==> src/rtl/vga_scan_if.sv <==
// ---------------------------------------------------------------------------
// vga_scan_if
//   Bundles the signals between the VGA scan generator, the pixel renderer
//   and the VGA connector.
//
//   master modport (scan generator):
//      x, y        out  current scan position handed to the renderer
//      r, g, b     in   renderer colour for (x, y), combinational in x/y
//      vgaR/G/B    out  registered colour to the DAC
//      hsync/vsync out  registered sync pulses
//      visible     out  scan position lies inside the active picture
//      frameStart  out  one-clk pulse on the wrap to (0,0)
//   slave modport (renderer / observer): mirror image of master.
// ---------------------------------------------------------------------------
interface vga_scan_if;
   logic [10:0] x;
   logic [10:0] y;
   logic [2:0]  r;
   logic [2:0]  g;
   logic [2:0]  b;
   logic [2:0]  vgaR;
   logic [2:0]  vgaG;
   logic [2:0]  vgaB;
   logic        hsync;
   logic        vsync;
   logic        visible;
   logic        frameStart;

   modport master (
      output x, y, vgaR, vgaG, vgaB, hsync, vsync, visible, frameStart,
      input  r, g, b
   );

   modport slave (
      input  x, y, vgaR, vgaG, vgaB, hsync, vsync, visible, frameStart,
      output r, g, b
   );
endinterface

==> src/rtl/vga_scan_generator.sv <==
// ---------------------------------------------------------------------------
// vga_scan_generator
//   Generates VGA raster timing (640x480@60 by default), presents the current
//   scan position to a combinational renderer and registers the returned
//   colour together with hsync/vsync, so colour and sync leave the chip in the
//   same register stage and stay pixel-aligned.
//
//   Ports:
//      clk   in   system clock
//      rst   in   asynchronous reset, active-high
//      scan  master side of vga_scan_if (x/y out, r/g/b in, DAC/sync out)
// ---------------------------------------------------------------------------
module vga_scan_generator #(
   parameter int CLK_DIV   = 2,
   parameter int H_VISIBLE = 640,
   parameter int H_FRONT   = 16,
   parameter int H_SYNC    = 96,
   parameter int H_BACK    = 48,
   parameter int V_VISIBLE = 480,
   parameter int V_FRONT   = 10,
   parameter int V_SYNC    = 2,
   parameter int V_BACK    = 33,
   parameter bit SYNC_POL  = 1'b0
) (
   input  logic       clk,
   input  logic       rst,
   vga_scan_if.master scan
);

   localparam int H_TOTAL = H_VISIBLE + H_FRONT + H_SYNC + H_BACK;
   localparam int V_TOTAL = V_VISIBLE + V_FRONT + V_SYNC + V_BACK;

   localparam logic [10:0] H_LAST     = 11'(H_TOTAL - 1);
   localparam logic [10:0] V_LAST     = 11'(V_TOTAL - 1);
   localparam logic [10:0] H_VIS      = 11'(H_VISIBLE);
   localparam logic [10:0] V_VIS      = 11'(V_VISIBLE);
   localparam logic [10:0] H_SYNC_BEG = 11'(H_VISIBLE + H_FRONT);
   localparam logic [10:0] H_SYNC_END = 11'(H_VISIBLE + H_FRONT + H_SYNC);
   localparam logic [10:0] V_SYNC_BEG = 11'(V_VISIBLE + V_FRONT);
   localparam logic [10:0] V_SYNC_END = 11'(V_VISIBLE + V_FRONT + V_SYNC);

   // A one-bit divider is kept even for CLK_DIV=1; its terminal value is then
   // 0, so it never leaves 0 and tick stays permanently high.
   localparam int              DIV_W    = (CLK_DIV > 1) ? $clog2(CLK_DIV) : 1;
   localparam logic [DIV_W-1:0] DIV_LAST = DIV_W'(CLK_DIV - 1);

   logic [DIV_W-1:0] div_q, div_d;
   logic [10:0]      h_count_q, h_count_d;
   logic [10:0]      v_count_q, v_count_d;
   logic [2:0]       red_q, red_d;
   logic [2:0]       green_q, green_d;
   logic [2:0]       blue_q, blue_d;
   logic             hsync_q, hsync_d;
   logic             vsync_q, vsync_d;
   logic             tick;
   logic             visible;
   logic             h_wrap;
   logic             v_wrap;

   always_comb begin
      tick      = (div_q == DIV_LAST);
      div_d     = tick ? '0 : div_q + DIV_W'(1);

      h_wrap    = (h_count_q == H_LAST);
      v_wrap    = (v_count_q == V_LAST);
      h_count_d = h_wrap ? 11'd0 : h_count_q + 11'd1;
      v_count_d = v_count_q;
      if (h_wrap) begin
         v_count_d = v_wrap ? 11'd0 : v_count_q + 11'd1;
      end

      visible   = (h_count_q < H_VIS) && (v_count_q < V_VIS);

      // Output stage samples the position currently on x/y, i.e. before the
      // counters advance on this tick, which gives the one-pixel latency.
      red_d     = visible ? scan.r : 3'd0;
      green_d   = visible ? scan.g : 3'd0;
      blue_d    = visible ? scan.b : 3'd0;
      hsync_d   = ((h_count_q >= H_SYNC_BEG) && (h_count_q < H_SYNC_END)) ? SYNC_POL : ~SYNC_POL;
      vsync_d   = ((v_count_q >= V_SYNC_BEG) && (v_count_q < V_SYNC_END)) ? SYNC_POL : ~SYNC_POL;
   end

   always_ff @(posedge clk or posedge rst) begin
      if (rst) begin
         div_q     <= '0;
         h_count_q <= 11'd0;
         v_count_q <= 11'd0;
         red_q     <= 3'd0;
         green_q   <= 3'd0;
         blue_q    <= 3'd0;
         hsync_q   <= ~SYNC_POL;
         vsync_q   <= ~SYNC_POL;
      end else begin
         div_q <= div_d;
         if (tick) begin
            h_count_q <= h_count_d;
            v_count_q <= v_count_d;
            red_q     <= red_d;
            green_q   <= green_d;
            blue_q    <= blue_d;
            hsync_q   <= hsync_d;
            vsync_q   <= vsync_d;
         end
      end
   end

   assign scan.x          = h_count_q;
   assign scan.y          = v_count_q;
   assign scan.vgaR       = red_q;
   assign scan.vgaG       = green_q;
   assign scan.vgaB       = blue_q;
   assign scan.hsync      = hsync_q;
   assign scan.vsync      = vsync_q;
   assign scan.visible    = visible;
   assign scan.frameStart = tick && h_wrap && v_wrap;

endmodule

==> src/flat_wrapper.sv <==
// flat-port wrapper written by rule: the top's interface ports become plain ports
module vga_scan_generator_flat 
#(
   parameter int CLK_DIV   = 2,
   parameter int H_VISIBLE = 640,
   parameter int H_FRONT   = 16,
   parameter int H_SYNC    = 96,
   parameter int H_BACK    = 48,
   parameter int V_VISIBLE = 480,
   parameter int V_FRONT   = 10,
   parameter int V_SYNC    = 2,
   parameter int V_BACK    = 33,
   parameter bit SYNC_POL  = 1'b0
)
  (clk, rst, scan_x, scan_y, scan_vgaR, scan_vgaG, scan_vgaB, scan_hsync, scan_vsync, scan_visible, scan_frameStart, scan_r, scan_g, scan_b);
  vga_scan_if scan_i ();
  input  logic clk;
  input  logic rst;
  output wire logic [$bits(scan_i.x)-1:0] scan_x;
  output wire logic [$bits(scan_i.y)-1:0] scan_y;
  output wire logic [$bits(scan_i.vgaR)-1:0] scan_vgaR;
  output wire logic [$bits(scan_i.vgaG)-1:0] scan_vgaG;
  output wire logic [$bits(scan_i.vgaB)-1:0] scan_vgaB;
  output wire logic [$bits(scan_i.hsync)-1:0] scan_hsync;
  output wire logic [$bits(scan_i.vsync)-1:0] scan_vsync;
  output wire logic [$bits(scan_i.visible)-1:0] scan_visible;
  output wire logic [$bits(scan_i.frameStart)-1:0] scan_frameStart;
  input wire logic [$bits(scan_i.r)-1:0] scan_r;
  input wire logic [$bits(scan_i.g)-1:0] scan_g;
  input wire logic [$bits(scan_i.b)-1:0] scan_b;
  assign scan_x = scan_i.x;
  assign scan_y = scan_i.y;
  assign scan_vgaR = scan_i.vgaR;
  assign scan_vgaG = scan_i.vgaG;
  assign scan_vgaB = scan_i.vgaB;
  assign scan_hsync = scan_i.hsync;
  assign scan_vsync = scan_i.vsync;
  assign scan_visible = scan_i.visible;
  assign scan_frameStart = scan_i.frameStart;
  assign scan_i.r = scan_r;
  assign scan_i.g = scan_g;
  assign scan_i.b = scan_b;
  vga_scan_generator #(.CLK_DIV(CLK_DIV), .H_VISIBLE(H_VISIBLE), .H_FRONT(H_FRONT), .H_SYNC(H_SYNC), .H_BACK(H_BACK), .V_VISIBLE(V_VISIBLE), .V_FRONT(V_FRONT), .V_SYNC(V_SYNC), .V_BACK(V_BACK), .SYNC_POL(SYNC_POL)) u_core (.clk(clk), .rst(rst), .scan(scan_i));
endmodule
==> config.mk <==
export PLATFORM = asap7
export DESIGN_NAME = vga_scan_generator_flat
export DESIGN_NICKNAME = d
export VERILOG_FILES = /design/src/rtl/vga_scan_if.sv /design/src/rtl/vga_scan_generator.sv /design/src/flat_wrapper.sv
export SDC_FILE = /design/constraint.sdc
export NUM_CORES = 1
export LEC_CHECK = 0
export ABC_AREA = 0
export BUFFER_PORTS_ARGS = -buffer_cell BUFx2_ASAP7_75t_R
export CORE_AREA = 1 1 11 6.3
export CORNER = TC
export DETAILED_ROUTE_END_ITERATION = 12
export DIE_AREA = 0 0 12 7.3
export GPL_TIMING_DRIVEN = 0
export PLACE_DENSITY = 0.79
export SLEW_MARGIN = 20
export SYNTH_ARGS = -nofsm -noshare
export SYNTH_HDL_FRONTEND = slang
export SYNTH_SLANG_ARGS = --single-unit
==> constraint.sdc <==
# times in ps, capacitances in fF
create_clock -name clk -period 289 [get_ports clk]
set_input_delay 14.45 -clock clk [delete_from_list [all_inputs] [get_ports clk]]
set_output_delay 14.45 -clock clk [all_outputs]
set_load 2 [all_outputs]
Yosys cells after proc, flatten, opt, wreduce, memory -nomap -nowiden
Cells that the tools add are included.
{"block": "totals", "in_bits": 11, "reg_bits": 34, "out_inout_bits": 35}
{"block": "op_classes", "magnitude_cmp": 6, "muxes": 8, "addsub": 3, "n_reduce_logical": 6, "eq_ne": 2}
{"operator": "$add A11 B1 Y11 const B", "count": 2}
{"operator": "$eq A11 B10 Y1 const B", "count": 2}
{"operator": "$lt A11 B10 Y1 const B", "count": 2}
{"operator": "$lt A11 B9 Y1 const B", "count": 2}
{"operator": "$mux W11", "count": 2}
{"operator": "$ge A11 B10 Y1 const B", "count": 1}
{"operator": "$ge A11 B9 Y1 const B", "count": 1}
{"operator": "$mux W3", "count": 3}
{"operator": "$logic_and A1 B1 Y1", "count": 5}
{"operator": "$mux W1", "count": 3}
{"operator": "$reduce_and A2 Y1", "count": 1}
{"operator": "$add A1 B1 Y1 const B", "count": 1}

Logic depth before layout (Yosys ltp)
Gate-level depths: netlist of the first run.
{"block": "depth", "ltp_word": 3, "ltp_mapped": 6}

Worst setup path after synthesis of the first run
OpenSTA, ideal clock, no wires.
{"block": "synth_path", "kind": "flip-flop to flip-flop", "startpoint": "register u_core.div_q", "endpoint": "register u_core.h_count_q[10] (netlist: u_core.scan.x[10])", "n_path_buf": 1, "arrival_time_ps": 248.2, "path_stages_with_launch": 6, "setup_time_ps": 28.1, "path_slack_ps": 12.7, "required_time_ps": 260.9, "synth_period_minus_slack_ps": 276.3, "path_cell_list": "DFFASRHQNx1 OR5x1 BUFx3 OR5x1 NOR2x1 XNOR2x1"}
{"element": "start: declaration", "line_no": "vga_scan_generator.sv:47", "rtl": "logic [DIV_W-1:0] div_q, div_d;"}
{"element": "start signal: assignment", "line_no": "vga_scan_generator.sv:94", "rtl": "div_q <= div_d;"}
{"element": "end signal: assignment", "line_no": "vga_scan_generator.sv:96", "rtl": "h_count_q <= h_count_d;"}
{"element": "end: declaration", "line_no": "vga_scan_generator.sv:48", "rtl": "logic [10:0] h_count_q, h_count_d;"}

Final worst setup path of the first run
{"block": "layout_path", "startpoint": "register u_core.h_count_q[9] (netlist: u_core.scan.x[9])", "endpoint": "output scan_frameStart"}
{"block": "layout_between", "elab_chain_len": 3}
{"element": "$eq A11 B10 Y1", "line_no": "vga_scan_generator.sv:64", "rtl": "h_wrap = (h_count_q == H_LAST);"}
{"element": "$logic_and A1 B1 Y1 (2 in series)", "line_no": "vga_scan_generator.sv:115", "rtl": "assign scan.frameStart = tick && h_wrap && v_wrap;"}
{"element": "end: declaration", "line_no": "flat_wrapper.sv:27", "rtl": "output wire logic [$bits(scan_i.frameStart)-1:0] scan_frameStart;"}
No other way between the ends.

==> results.sh, run 1 <==
export IMPL_outcome="finished clean"
export IMPL_synth_simple_area_share=0.2459
export IMPL_die_area_um2=87.60
export IMPL_tightestPinTransition_ps=148.3
export IMPL_hold_violations=0
export IMPL_wl_per_cell_um=1.759
export IMPL_netlist_area_um2=26.68
export IMPL_mostFrequentLayoutCells="BUFx2, INVx1, DFFASRHQNx1, TIEHIx1, BUFx3"
export IMPL_rows=19
export IMPL_arrival_ps=274
export IMPL_period_share=0.9965
export IMPL_start_kind="register"
export IMPL_wl_m4_um=89
export IMPL_pre_cts_ws_ps=0.6700
export IMPL_criticalPathCategory="reg -> out"
export IMPL_final_common_cell="BUFx2"
export IMPL_initialDrtViolationCount=55
export IMPL_ys_async_sr_fraction=1.000
export IMPL_synthFlopType="DFFASRHQNx1"
export IMPL_fin_skew_ps=4.357
export IMPL_clk_pin_slew_ps=30
export IMPL_routed_wl_m3_um=244
export IMPL_wl_um=598
export IMPL_synthCells=186
export IMPL_max_slew_margin=0.5366
export IMPL_crit_fanout=4
export IMPL_synth_top_area_frac=0.4831
export IMPL_fin_ws_ps=0.9975
export IMPL_synth_compound_area_frac=0.1120
export IMPL_drv_slew=0
export IMPL_dp_final_hpwl_um=429.1
export IMPL_synthAdderAreaFrac=0
export IMPL_synth_comb_area_leader="simple AND/OR/NAND/NOR gates"
export IMPL_n_antenna_cell=0
export IMPL_yosysWarningCount=1
export IMPL_clock_root_buffer="BUFx2"
export IMPL_rsz0062_at_grt="true"
export IMPL_drc=0
export IMPL_finalSetupViolCount=0
export IMPL_synth_xor_area_share=0.06776
export IMPL_syn2layout_area_growth_pct=34.87
export IMPL_die_h_um=7.300
export IMPL_cts_buffers=5
export IMPL_design_area_um2=35.98
export IMPL_grt_overflow_total=0
export IMPL_required_ps=275
export IMPL_synth_distinct_cells=32
export IMPL_clock_sinks=34
export IMPL_cts_path_max_buffers=2
export IMPL_first_pass_iters=3
export IMPL_p_per_area_mw_per_mm2=5072
export IMPL_grt_pass1_vias=1923
export IMPL_grt_util_all_layers=0.08506
export IMPL_end_kind="primary output"
export IMPL_p_leak_uw=0.03207
export IMPL_drive_gt1_frac=0.3841
export IMPL_insertion_delay_ps=50
export IMPL_initial_core_util=0.5234
export IMPL_fillers=297
export IMPL_seq_area_frac_synth=0.4831
export IMPL_min_path_type="in -> reg"
export IMPL_ioPinCount=46
export IMPL_h_tree_depth=2
export IMPL_syn_avg_cell_area_um2=0.1434
export IMPL_fin_tns_setup_ps=0
export IMPL_fmax_mhz=3472
export IMPL_ys_seq_elements=34
export IMPL_max_cap_viol_count=0
export IMPL_drtAntennaViolNets=0
export IMPL_io_buffers=45
export IMPL_postPlaceCellArea_um2=32.53
export IMPL_grt_pass1_wl_um=931
export IMPL_fin_nets=314
export IMPL_via_per_inst=6.335
export IMPL_gpl_final_weighted_congestion=0.5811
export IMPL_synth_area_leaders="DFFASRHQNx1, INVx1, AND3x1"
export IMPL_cts_tree="done"
export IMPL_die_w_um=12
export IMPL_synth_top_area_cell="DFFASRHQNx1"
export IMPL_via_count=2154
export IMPL_core_region_area_um2=50.97
export IMPL_wl_m2_um=242
export IMPL_layout_min_cycle_time_ps=288.0
export IMPL_hold_ws_ps=8.922
export IMPL_grt_max_degree=35
export IMPL_ir_worst_vdd_v=0.002454
[cells in the mapped netlist, types with 2 or more instances]
cell type / number
OAI21x1: 4
AOI221x1: 2
OA211x2: 2
BUFx3: 2
DFFASRHQNx1: 34
AND3x1: 15
OR3x1: 7
AOI21x1: 3
XNOR2x1: 3
AND2x2: 5
AND5x1: 2
BUFx2: 5
NOR2x1: 8
INVx1: 39
AND4x1: 6
OR5x1: 8
OR4x1: 7
AO21x1: 12
XNOR2x2: 7
OR2x2: 3
[logic make-up after synthesis]
group | Yosys count
simple gates | 67
buf+inv | 47
flops | 34
compound gates | 26
xor+xnor | 11
other cells | 1
[flip-flops by register name (all words and copies together), names as in the netlist]
signal	flops
u_core.scan.vgaG	3
u_core.div_q	1
u_core.scan.hsync	1
u_core.scan.vgaB	3
u_core.scan.x	11
u_core.scan.vsync	1
u_core.scan.vgaR	3
u_core.scan.y	11
[routing by layer]
| layer | vias up | part of all wire | track usage |
|---|---|---|---|
| M1 | 821 | - | - |
| M4 | 37 | 0.15 | 0.04531 |
| M6 | 0 | 0.0017 | 0 |
| M5 | 2 | 0.033 | 0.01989 |
| M3 | 171 | 0.41 | 0.1343 |
| M2 | 1123 | 0.40 | 0.2204 |
| M7 | - | 0 | 0 |
[final cells by class]
class / count / area [um2] / area share
tie: 34 / 1.487 / 0.04133
sequential: 34 / 12.89 / 0.3582
timing repair buffer: 77 / 5.949 / 0.1653
tap: 38 / 1.108 / 0.03079
buffer: 8 / 0.7582 / 0.02107
clock buffer: 6 / 0.5395 / 0.01499
multi-input combinational: 104 / 11.53 / 0.3205
inverter: 39 / 1.720 / 0.04781
[worst paths after layout]
kind                                   start             endpoint  slack, ps  cells past startpoint
max                         u_core.scan.x[9]      scan_frameStart          1                      5
min                                scan_r[1]  u_core.scan.vgaR[1]          9                      4
max reg2reg                 u_core.scan.x[9]     u_core.scan.y[7]          8                      5
min reg2reg                u_core.scan.hsync    u_core.scan.hsync         56                      1
max in group asynchronous                rst    u_core.scan.hsync        211                      3
min in group asynchronous                rst    u_core.scan.y[10]         11                      3
[power by group]
group          switching (uW)  leakage [uW]  internal (uW)
clock                    42.1      0.000580           29.3
combinational            10.6        0.0260           7.92
sequential              0.545       0.00548           92.0
total                    53.3        0.0321            129
[per-stage QoR]
| stage | total power, uW | utilization | std cells |
|---|---|---|---|
| 2_1_floorplan | 106.5 | - | 219 |
| 3_3_place_gp | 111.7 | 0.6379 | 302 |
| 3_5_place_dp | 111.9 | 0.6382 | 302 |
| 4_1_cts | 182.8 | 0.6856 | 329 |
| 5_1_grt | 187.5 | 0.7060 | 340 |
| 6_report | 182.5 | 0.7060 | 340 |
[worst max-delay path, stage by stage, from the launching register on]
cell	delay, ps
DFFASRHQNx1	78
OR4x1	41
OR3x1	33
OR3x1	36
NOR2x1	13
BUFx3	20
[what timing repair did]
item | CTS | global route
endpoints found under the hold margin | 41 | 0
gates resized for setup | 2 | 2
gates cloned | 0 | 0
pin swaps | 4 | 7
endpoints found under the setup margin | 2 | 4
hold buffers | 10 | 0
setup buffers | 11 | 11
No activity file was read; power rests on OpenSTA's default activity.
==> inputs of run 2 (changes only) <==
--- a/config.mk
+++ b/config.mk
@@ -5,12 +5,13 @@
 export SDC_FILE = /design/constraint.sdc
 export NUM_CORES = 1
 export LEC_CHECK = 0
-export ABC_AREA = 0
+export ABC_AREA = 1
 export BUFFER_PORTS_ARGS = -buffer_cell BUFx2_ASAP7_75t_R
-export CORE_AREA = 1 1 11 6.3
+export CORE_AREA = 1 1 11.8 6.7
 export CORNER = TC
+export CTS_BUF_LIST = BUFx8_ASAP7_75t_R BUFx16f_ASAP7_75t_R
 export DETAILED_ROUTE_END_ITERATION = 12
-export DIE_AREA = 0 0 12 7.3
+export DIE_AREA = 0 0 12.8 7.7
 export GPL_TIMING_DRIVEN = 0
 export PLACE_DENSITY = 0.79
 export SLEW_MARGIN = 20
==> results.sh, run 2 <==
export IMPL_outcome="finished, violations left"
export IMPL_clock_root_buffer="BUFx8"
export IMPL_crit_path_end="scan_frameStart"
export IMPL_io_buffers=45
export IMPL_synthCells=228
export IMPL_final_common_cell="BUFx2"
export IMPL_synth_area_leaders="DFFASRHQNx1, NAND2x1, OAI21x1"
export IMPL_postPlaceCellArea_um2=37.63
export IMPL_period_share=0.9840
export IMPL_initialDrtViolationCount=49
export IMPL_crit_fanout=7
export IMPL_crit_start="u_core.scan.x[4]"
export IMPL_top_layer="M5"
export IMPL_drv_slew=0
export IMPL_grt_pass1_wl_um=983
export IMPL_min_path_type="in -> async"
export IMPL_clk_pin_slew_ps=14
export IMPL_netlist_area_um2=31.73
export IMPL_synth_top_area_frac=0.4063
export IMPL_drc=0
export IMPL_wl_per_cell_um=1.601
export IMPL_drtAntennaViolNets=0
export IMPL_r2r_start="u_core.scan.x[0]"
export IMPL_r2r_cells=6
export IMPL_rows=20
export IMPL_end_kind="primary output"
export IMPL_fin_nets=346
export IMPL_hold_ws_ps=-0.2935
export IMPL_ioPinCount=46
export IMPL_seq_area_frac_synth=0.4063
export IMPL_hold_violations=2
export IMPL_wl_m2_um=261
export IMPL_multi_input_area_um2=16.07
export IMPL_fin_cells=376
export IMPL_grt_util_all_layers=0.07862
export IMPL_grt_overflow_total=0
export IMPL_max_cap_viol_count=0
export IMPL_r2r_slack_ps=43
export IMPL_violations="hold timing"
export IMPL_layout_min_cycle_time_ps=284.4
export IMPL_fillers=329
export IMPL_start_kind="register"
export IMPL_ir_worst_vdd_v=0.004541
export IMPL_synthFlopType="DFFASRHQNx1"
export IMPL_cts_tree="done"
export IMPL_wl_um=602
export IMPL_grt_max_degree=35
export IMPL_die_area_um2=98.56
export IMPL_core_region_area_um2=58.03
export IMPL_p_leak_uw=0.03559
export IMPL_synth_common_cells="NAND2x1, DFFASRHQNx1, INVx1"
export IMPL_via_per_inst=5.883
export IMPL_grt_pass1_vias=2115
export IMPL_clock_sinks=34
export IMPL_wl_m4_um=76
export IMPL_yosysWarningCount=1
export IMPL_max_slew_margin=0.5178
export IMPL_via_count=2212
export IMPL_h_tree_depth=2
export IMPL_routed_wl_m3_um=247
export IMPL_tightestPinTransition_ps=154.3
export IMPL_mostFrequentLayoutCells="BUFx2, NAND2x1, DFFASRHQNx1, TIEHIx1, INVx1"
export IMPL_design_area_um2=40.58
export IMPL_finalSetupViolCount=0
export IMPL_fin_skew_ps=2.406
export IMPL_seq_area_um2=12.89
export IMPL_syn_avg_cell_area_um2=0.1391
export IMPL_dp_cells=346
export IMPL_gpl_final_weighted_congestion=0.5377
export IMPL_p_per_area_mw_per_mm2=5705
export IMPL_ys_async_sr_fraction=1.000
export IMPL_required_ps=275
export IMPL_synth_most_common_cell="NAND2x1"
export IMPL_arrival_ps=270
export IMPL_initial_core_util=0.5467
export IMPL_rr_endpoint="u_core.scan.y[6]"
export IMPL_drive_gt1_frac=0.3720
export IMPL_fmax_mhz=3516
export IMPL_cts_buffers=5
export IMPL_insertion_delay_ps=47
export IMPL_synth_top_area_cell="DFFASRHQNx1"
export IMPL_cts_path_max_buffers=2
export IMPL_ys_seq_elements=34
export IMPL_criticalPathCategory="reg -> out"
export IMPL_die_w_um=12.80
export IMPL_first_pass_iters=3
export IMPL_die_h_um=7.700
export IMPL_syn2layout_area_growth_pct=27.90
export IMPL_dp_final_hpwl_um=465.6
export IMPL_n_antenna_cell=0
export IMPL_synth_distinct_cells=28
run 2: worst min-delay path by stage:
stage / endpoint / depth (start not counted)
after floorplan: u_core.scan.vgaB[0] / 2
after global placement: u_core.scan.vgaG[2] / 3
after detailed placement: u_core.scan.vgaR[2] / 3
after CTS: u_core.scan.y[7] / 2
after global routing: u_core.scan.y[10] / 2
final: u_core.scan.y[7] / 2
run 2: through the flow:
stage / setup slack, ps / utilization / setup TNS [ps] / total power, uW / hold slack (ps)
after floorplan: 56.74 / - / 0 / 106.5 / 23.13
after global placement: 43.62 / 0.6482 / 0 / 112.0 / 41.23
after detailed placement: 42.28 / 0.6485 / 0 / 112.2 / 41.67
after CTS: 0.1519 / 0.6827 / 0 / 232.8 / 0.8731
after global routing: -1.543 / 0.6992 / -1.543 / 238.9 / 1.606
final: 4.620 / 0.6992 / 0 / 231.5 / -0.2935
run 2: report_power, final:
part / switching (uW) / leakage [uW] / internal, uW / total [uW]
clock: 47.5 / 0.00151 / 71.7 / 119
sequential: 0.510 / 0.00548 / 93.0 / 93.5
combinational: 11.8 / 0.0286 / 6.92 / 18.8
total: 59.8 / 0.0356 / 172 / 231
run 2: kinds of logic after synthesis:
logic type	after synthesis	synth area share
other cells	1	0.001379
flops	34	0.4063
compound gates	33	0.1199
xor+xnor	11	0.05561
simple gates	100	0.3309
buf+inv	49	0.08594
run 2: critical path, cell delays in order (launching register included):
cell and delay [ps]:
DFFASRHQNx1 79, INVx3 22, AND3x1 33, AND2x2 28, NAND2x2 21, NOR2x1 14
BUFx2 23
run 2: timing repair:
item / in CTS / in global routing
endpoints found under the hold margin: 9 / 0
endpoints found under the setup margin: 2 / 1
gates resized for setup: 0 / 0
hold buffers: 9 / 0
setup buffers: 2 / 11
pin swaps: 0 / 1
run 2: final cells by class:
| class | instances | area share |
|---|---|---|
| well taps | 40 | 0.02875 |
| tie cells | 34 | 0.03665 |
| inverters | 42 | 0.04923 |
| flip-flops and latches | 34 | 0.3176 |
| repair buffers | 67 | 0.1250 |
| clock inverters | 2 | 0.002515 |
| plain buffers | 7 | 0.01833 |
| multi-input cells | 144 | 0.3960 |
| clock buffers | 6 | 0.02587 |
run 2: routing by layer:
| metal | vias up | global-route usage |
|---|---|---|
| M3 | 131 | 0.1275 |
| M1 | 876 | - |
| M7 | - | 0 |
| M4 | 28 | 0.03325 |
| M5 | 0 | 0.01794 |
| M6 | 0 | 0 |
| M2 | 1177 | 0.2101 |
==> inputs of run 3 (changes only) <==
--- a/config.mk
+++ b/config.mk
@@ -14,6 +14,8 @@
 export DIE_AREA = 0 0 12.8 7.7
 export GPL_TIMING_DRIVEN = 0
 export PLACE_DENSITY = 0.79
+export RECOVER_POWER = 100
+export SKIP_CTS_REPAIR_TIMING = 1
 export SLEW_MARGIN = 20
 export SYNTH_ARGS = -nofsm -noshare
 export SYNTH_HDL_FRONTEND = slang
==> constraint.sdc (replaced) <==
# times in ps, capacitances in fF
create_clock -name clk -period 298 [get_ports clk]
set_input_delay 14.9 -clock clk [delete_from_list [all_inputs] [get_ports clk]]
set_output_delay 14.9 -clock clk [all_outputs]
set_load 2 [all_outputs]
==> results.sh, run 3 (same netlist as run 2, synthesis figures left out) <==
export IMPL_initialDrtViolationCount=57
export IMPL_gpl_final_weighted_congestion=0.5377
export IMPL_cts_path_max_buffers=2
export IMPL_clock_root_buffer="BUFx8"
export IMPL_layout_min_cycle_time_ps=291.1
export IMPL_initial_core_util=0.5467
export IMPL_drtAntennaViolNets=0
export IMPL_grt_max_degree=35
export IMPL_clock_sinks=34
export IMPL_outcome="finished clean"
export IMPL_crit_slowest_cell="DFFASRHQNx1"
export IMPL_cts_tree="done"
export IMPL_fmax_mhz=3435
export IMPL_ioPinCount=46
export IMPL_tightestPinTransition_ps=302.2
export IMPL_h_tree_depth=2
export IMPL_max_cap_viol_count=0
export IMPL_drive_gt1_frac=0.3354
export IMPL_dp_final_hpwl_um=465.6
export IMPL_grt_overflow_total=0
export IMPL_r2r_cells=7
export IMPL_fin_cells=368
export IMPL_cts_buffers=5
export IMPL_clk_pin_slew_ps=14
export IMPL_via_per_inst=5.967
export IMPL_dp_cells=346
export IMPL_hold_violations=0
export IMPL_drc=0
export IMPL_criticalPathCategory="reg -> out"
export IMPL_hold_depth=4
export IMPL_via_count=2196
export IMPL_grt_util_all_layers=0.07723
export IMPL_fin_skew_ps=2.242
export IMPL_wl_per_cell_um=1.603
export IMPL_p_per_area_mw_per_mm2=5681
export IMPL_rsz0062_at_grt="true"
export IMPL_arrival_ps=276
export IMPL_crit_top_cell="NOR2x2"
export IMPL_drv_slew=0
export IMPL_path_cells="NOR2x2 -> NAND2x2 -> NOR2x2 -> OR3x1 -> BUFx6f -> INVx1 -> BUFx2"
export IMPL_wl_um=590
export IMPL_start_kind="register"
export IMPL_final_common_cell="BUFx2"
export IMPL_fillers=336
export IMPL_io_buffers=45
export IMPL_crit_fanout=10
export IMPL_rows=20
export IMPL_end_kind="primary output"
export IMPL_die_area_um2=98.56
export IMPL_p_leak_uw=0.03317
export IMPL_first_pass_iters=2
export IMPL_grt_pass1_vias=2056
export IMPL_crit_path_max_incr_delay_ps=77
export IMPL_hold_ws_ps=7.908
export IMPL_die_w_um=12.80
export IMPL_mostFrequentLayoutCells="BUFx2, INVx1, NAND2x1"
export IMPL_ir_worst_vdd_v=0.004406
export IMPL_max_slew_margin=0.05572
export IMPL_n_antenna_cell=0
export IMPL_period_share=0.9769
export IMPL_required_ps=283
export IMPL_fin_tns_setup_ps=0
export IMPL_fin_nets=338
export IMPL_grt_pass1_wl_um=963
export IMPL_core_region_area_um2=58.03
export IMPL_finalSetupViolCount=0
export IMPL_insertion_delay_ps=47
export IMPL_syn2layout_area_growth_pct=24.63
export IMPL_die_h_um=7.700
export IMPL_min_path_type="in -> reg"
[run 3: layer usage]
metal | up-vias | track usage | wire (um) | share of wire
M4 | 27 | 0.03325 | 65 | 0.11
M1 | 860 | - | - | -
M6 | 0 | 0 | 0 | 0
M7 | - | 0 | 0 | 0
M3 | 125 | 0.1259 | 237 | 0.40
M5 | 0 | 0.01794 | 17 | 0.029
M2 | 1184 | 0.2048 | 270 | 0.46
[run 3: final timing paths]
path	from	to	slack [ps]
max	u_core.scan.y[7]	scan_visible	7
min	scan_b[0]	u_core.scan.vgaB[0]	8
max reg2reg	u_core.scan.x[0]	u_core.scan.y[10]	25
min reg2reg	u_core.scan.vsync	u_core.scan.vsync	63
max in group asynchronous	rst	u_core.scan.hsync	145
min in group asynchronous	rst	u_core.scan.y[7]	43
[run 3: power by group]
| group | leakage [uW] | switching, uW | internal, uW |
|---|---|---|---|
| sequential | 0.00548 | 0.495 | 90.2 |
| combinational | 0.0262 | 11.4 | 6.69 |
| clock | 0.00151 | 46.2 | 69.6 |
[run 3: worst max-delay path: cells and delay by family, from the launching register on]
kind	cells	cell delay, ps
simple gates	4	92
buf+inv	3	57
flops	1	77
[run 3: stage by stage]
step | power [uW] | instance area, um2 | util | worst slack [ps]
3_5_place_dp | 108.8 | 37.63 | 0.6485 | 50.83
3_3_place_gp | 108.6 | 37.62 | 0.6482 | 52.17
6_report | 224.6 | 39.54 | 0.6814 | 6.879
4_1_cts | 223.8 | 38.78 | 0.6683 | -0.9217
5_1_grt | 231.8 | 39.54 | 0.6814 | -1.212
2_1_floorplan | 103.2 | 33.17 | - | 65.74
[run 3: area by class of cell]
| type | count | area (um2) | share of cell area |
|---|---|---|---|
| tie | 34 | 1.487 | 0.03761 |
| timing repair buffer | 59 | 4.359 | 0.1103 |
| inverter | 42 | 1.954 | 0.04941 |
| clock inverter | 2 | 0.1021 | 0.002581 |
| tap | 40 | 1.166 | 0.02950 |
| sequential | 34 | 12.89 | 0.3260 |
| buffer | 7 | 0.6561 | 0.01659 |
| clock buffer | 6 | 1.050 | 0.02655 |
| multi-input combinational | 144 | 15.88 | 0.4015 |
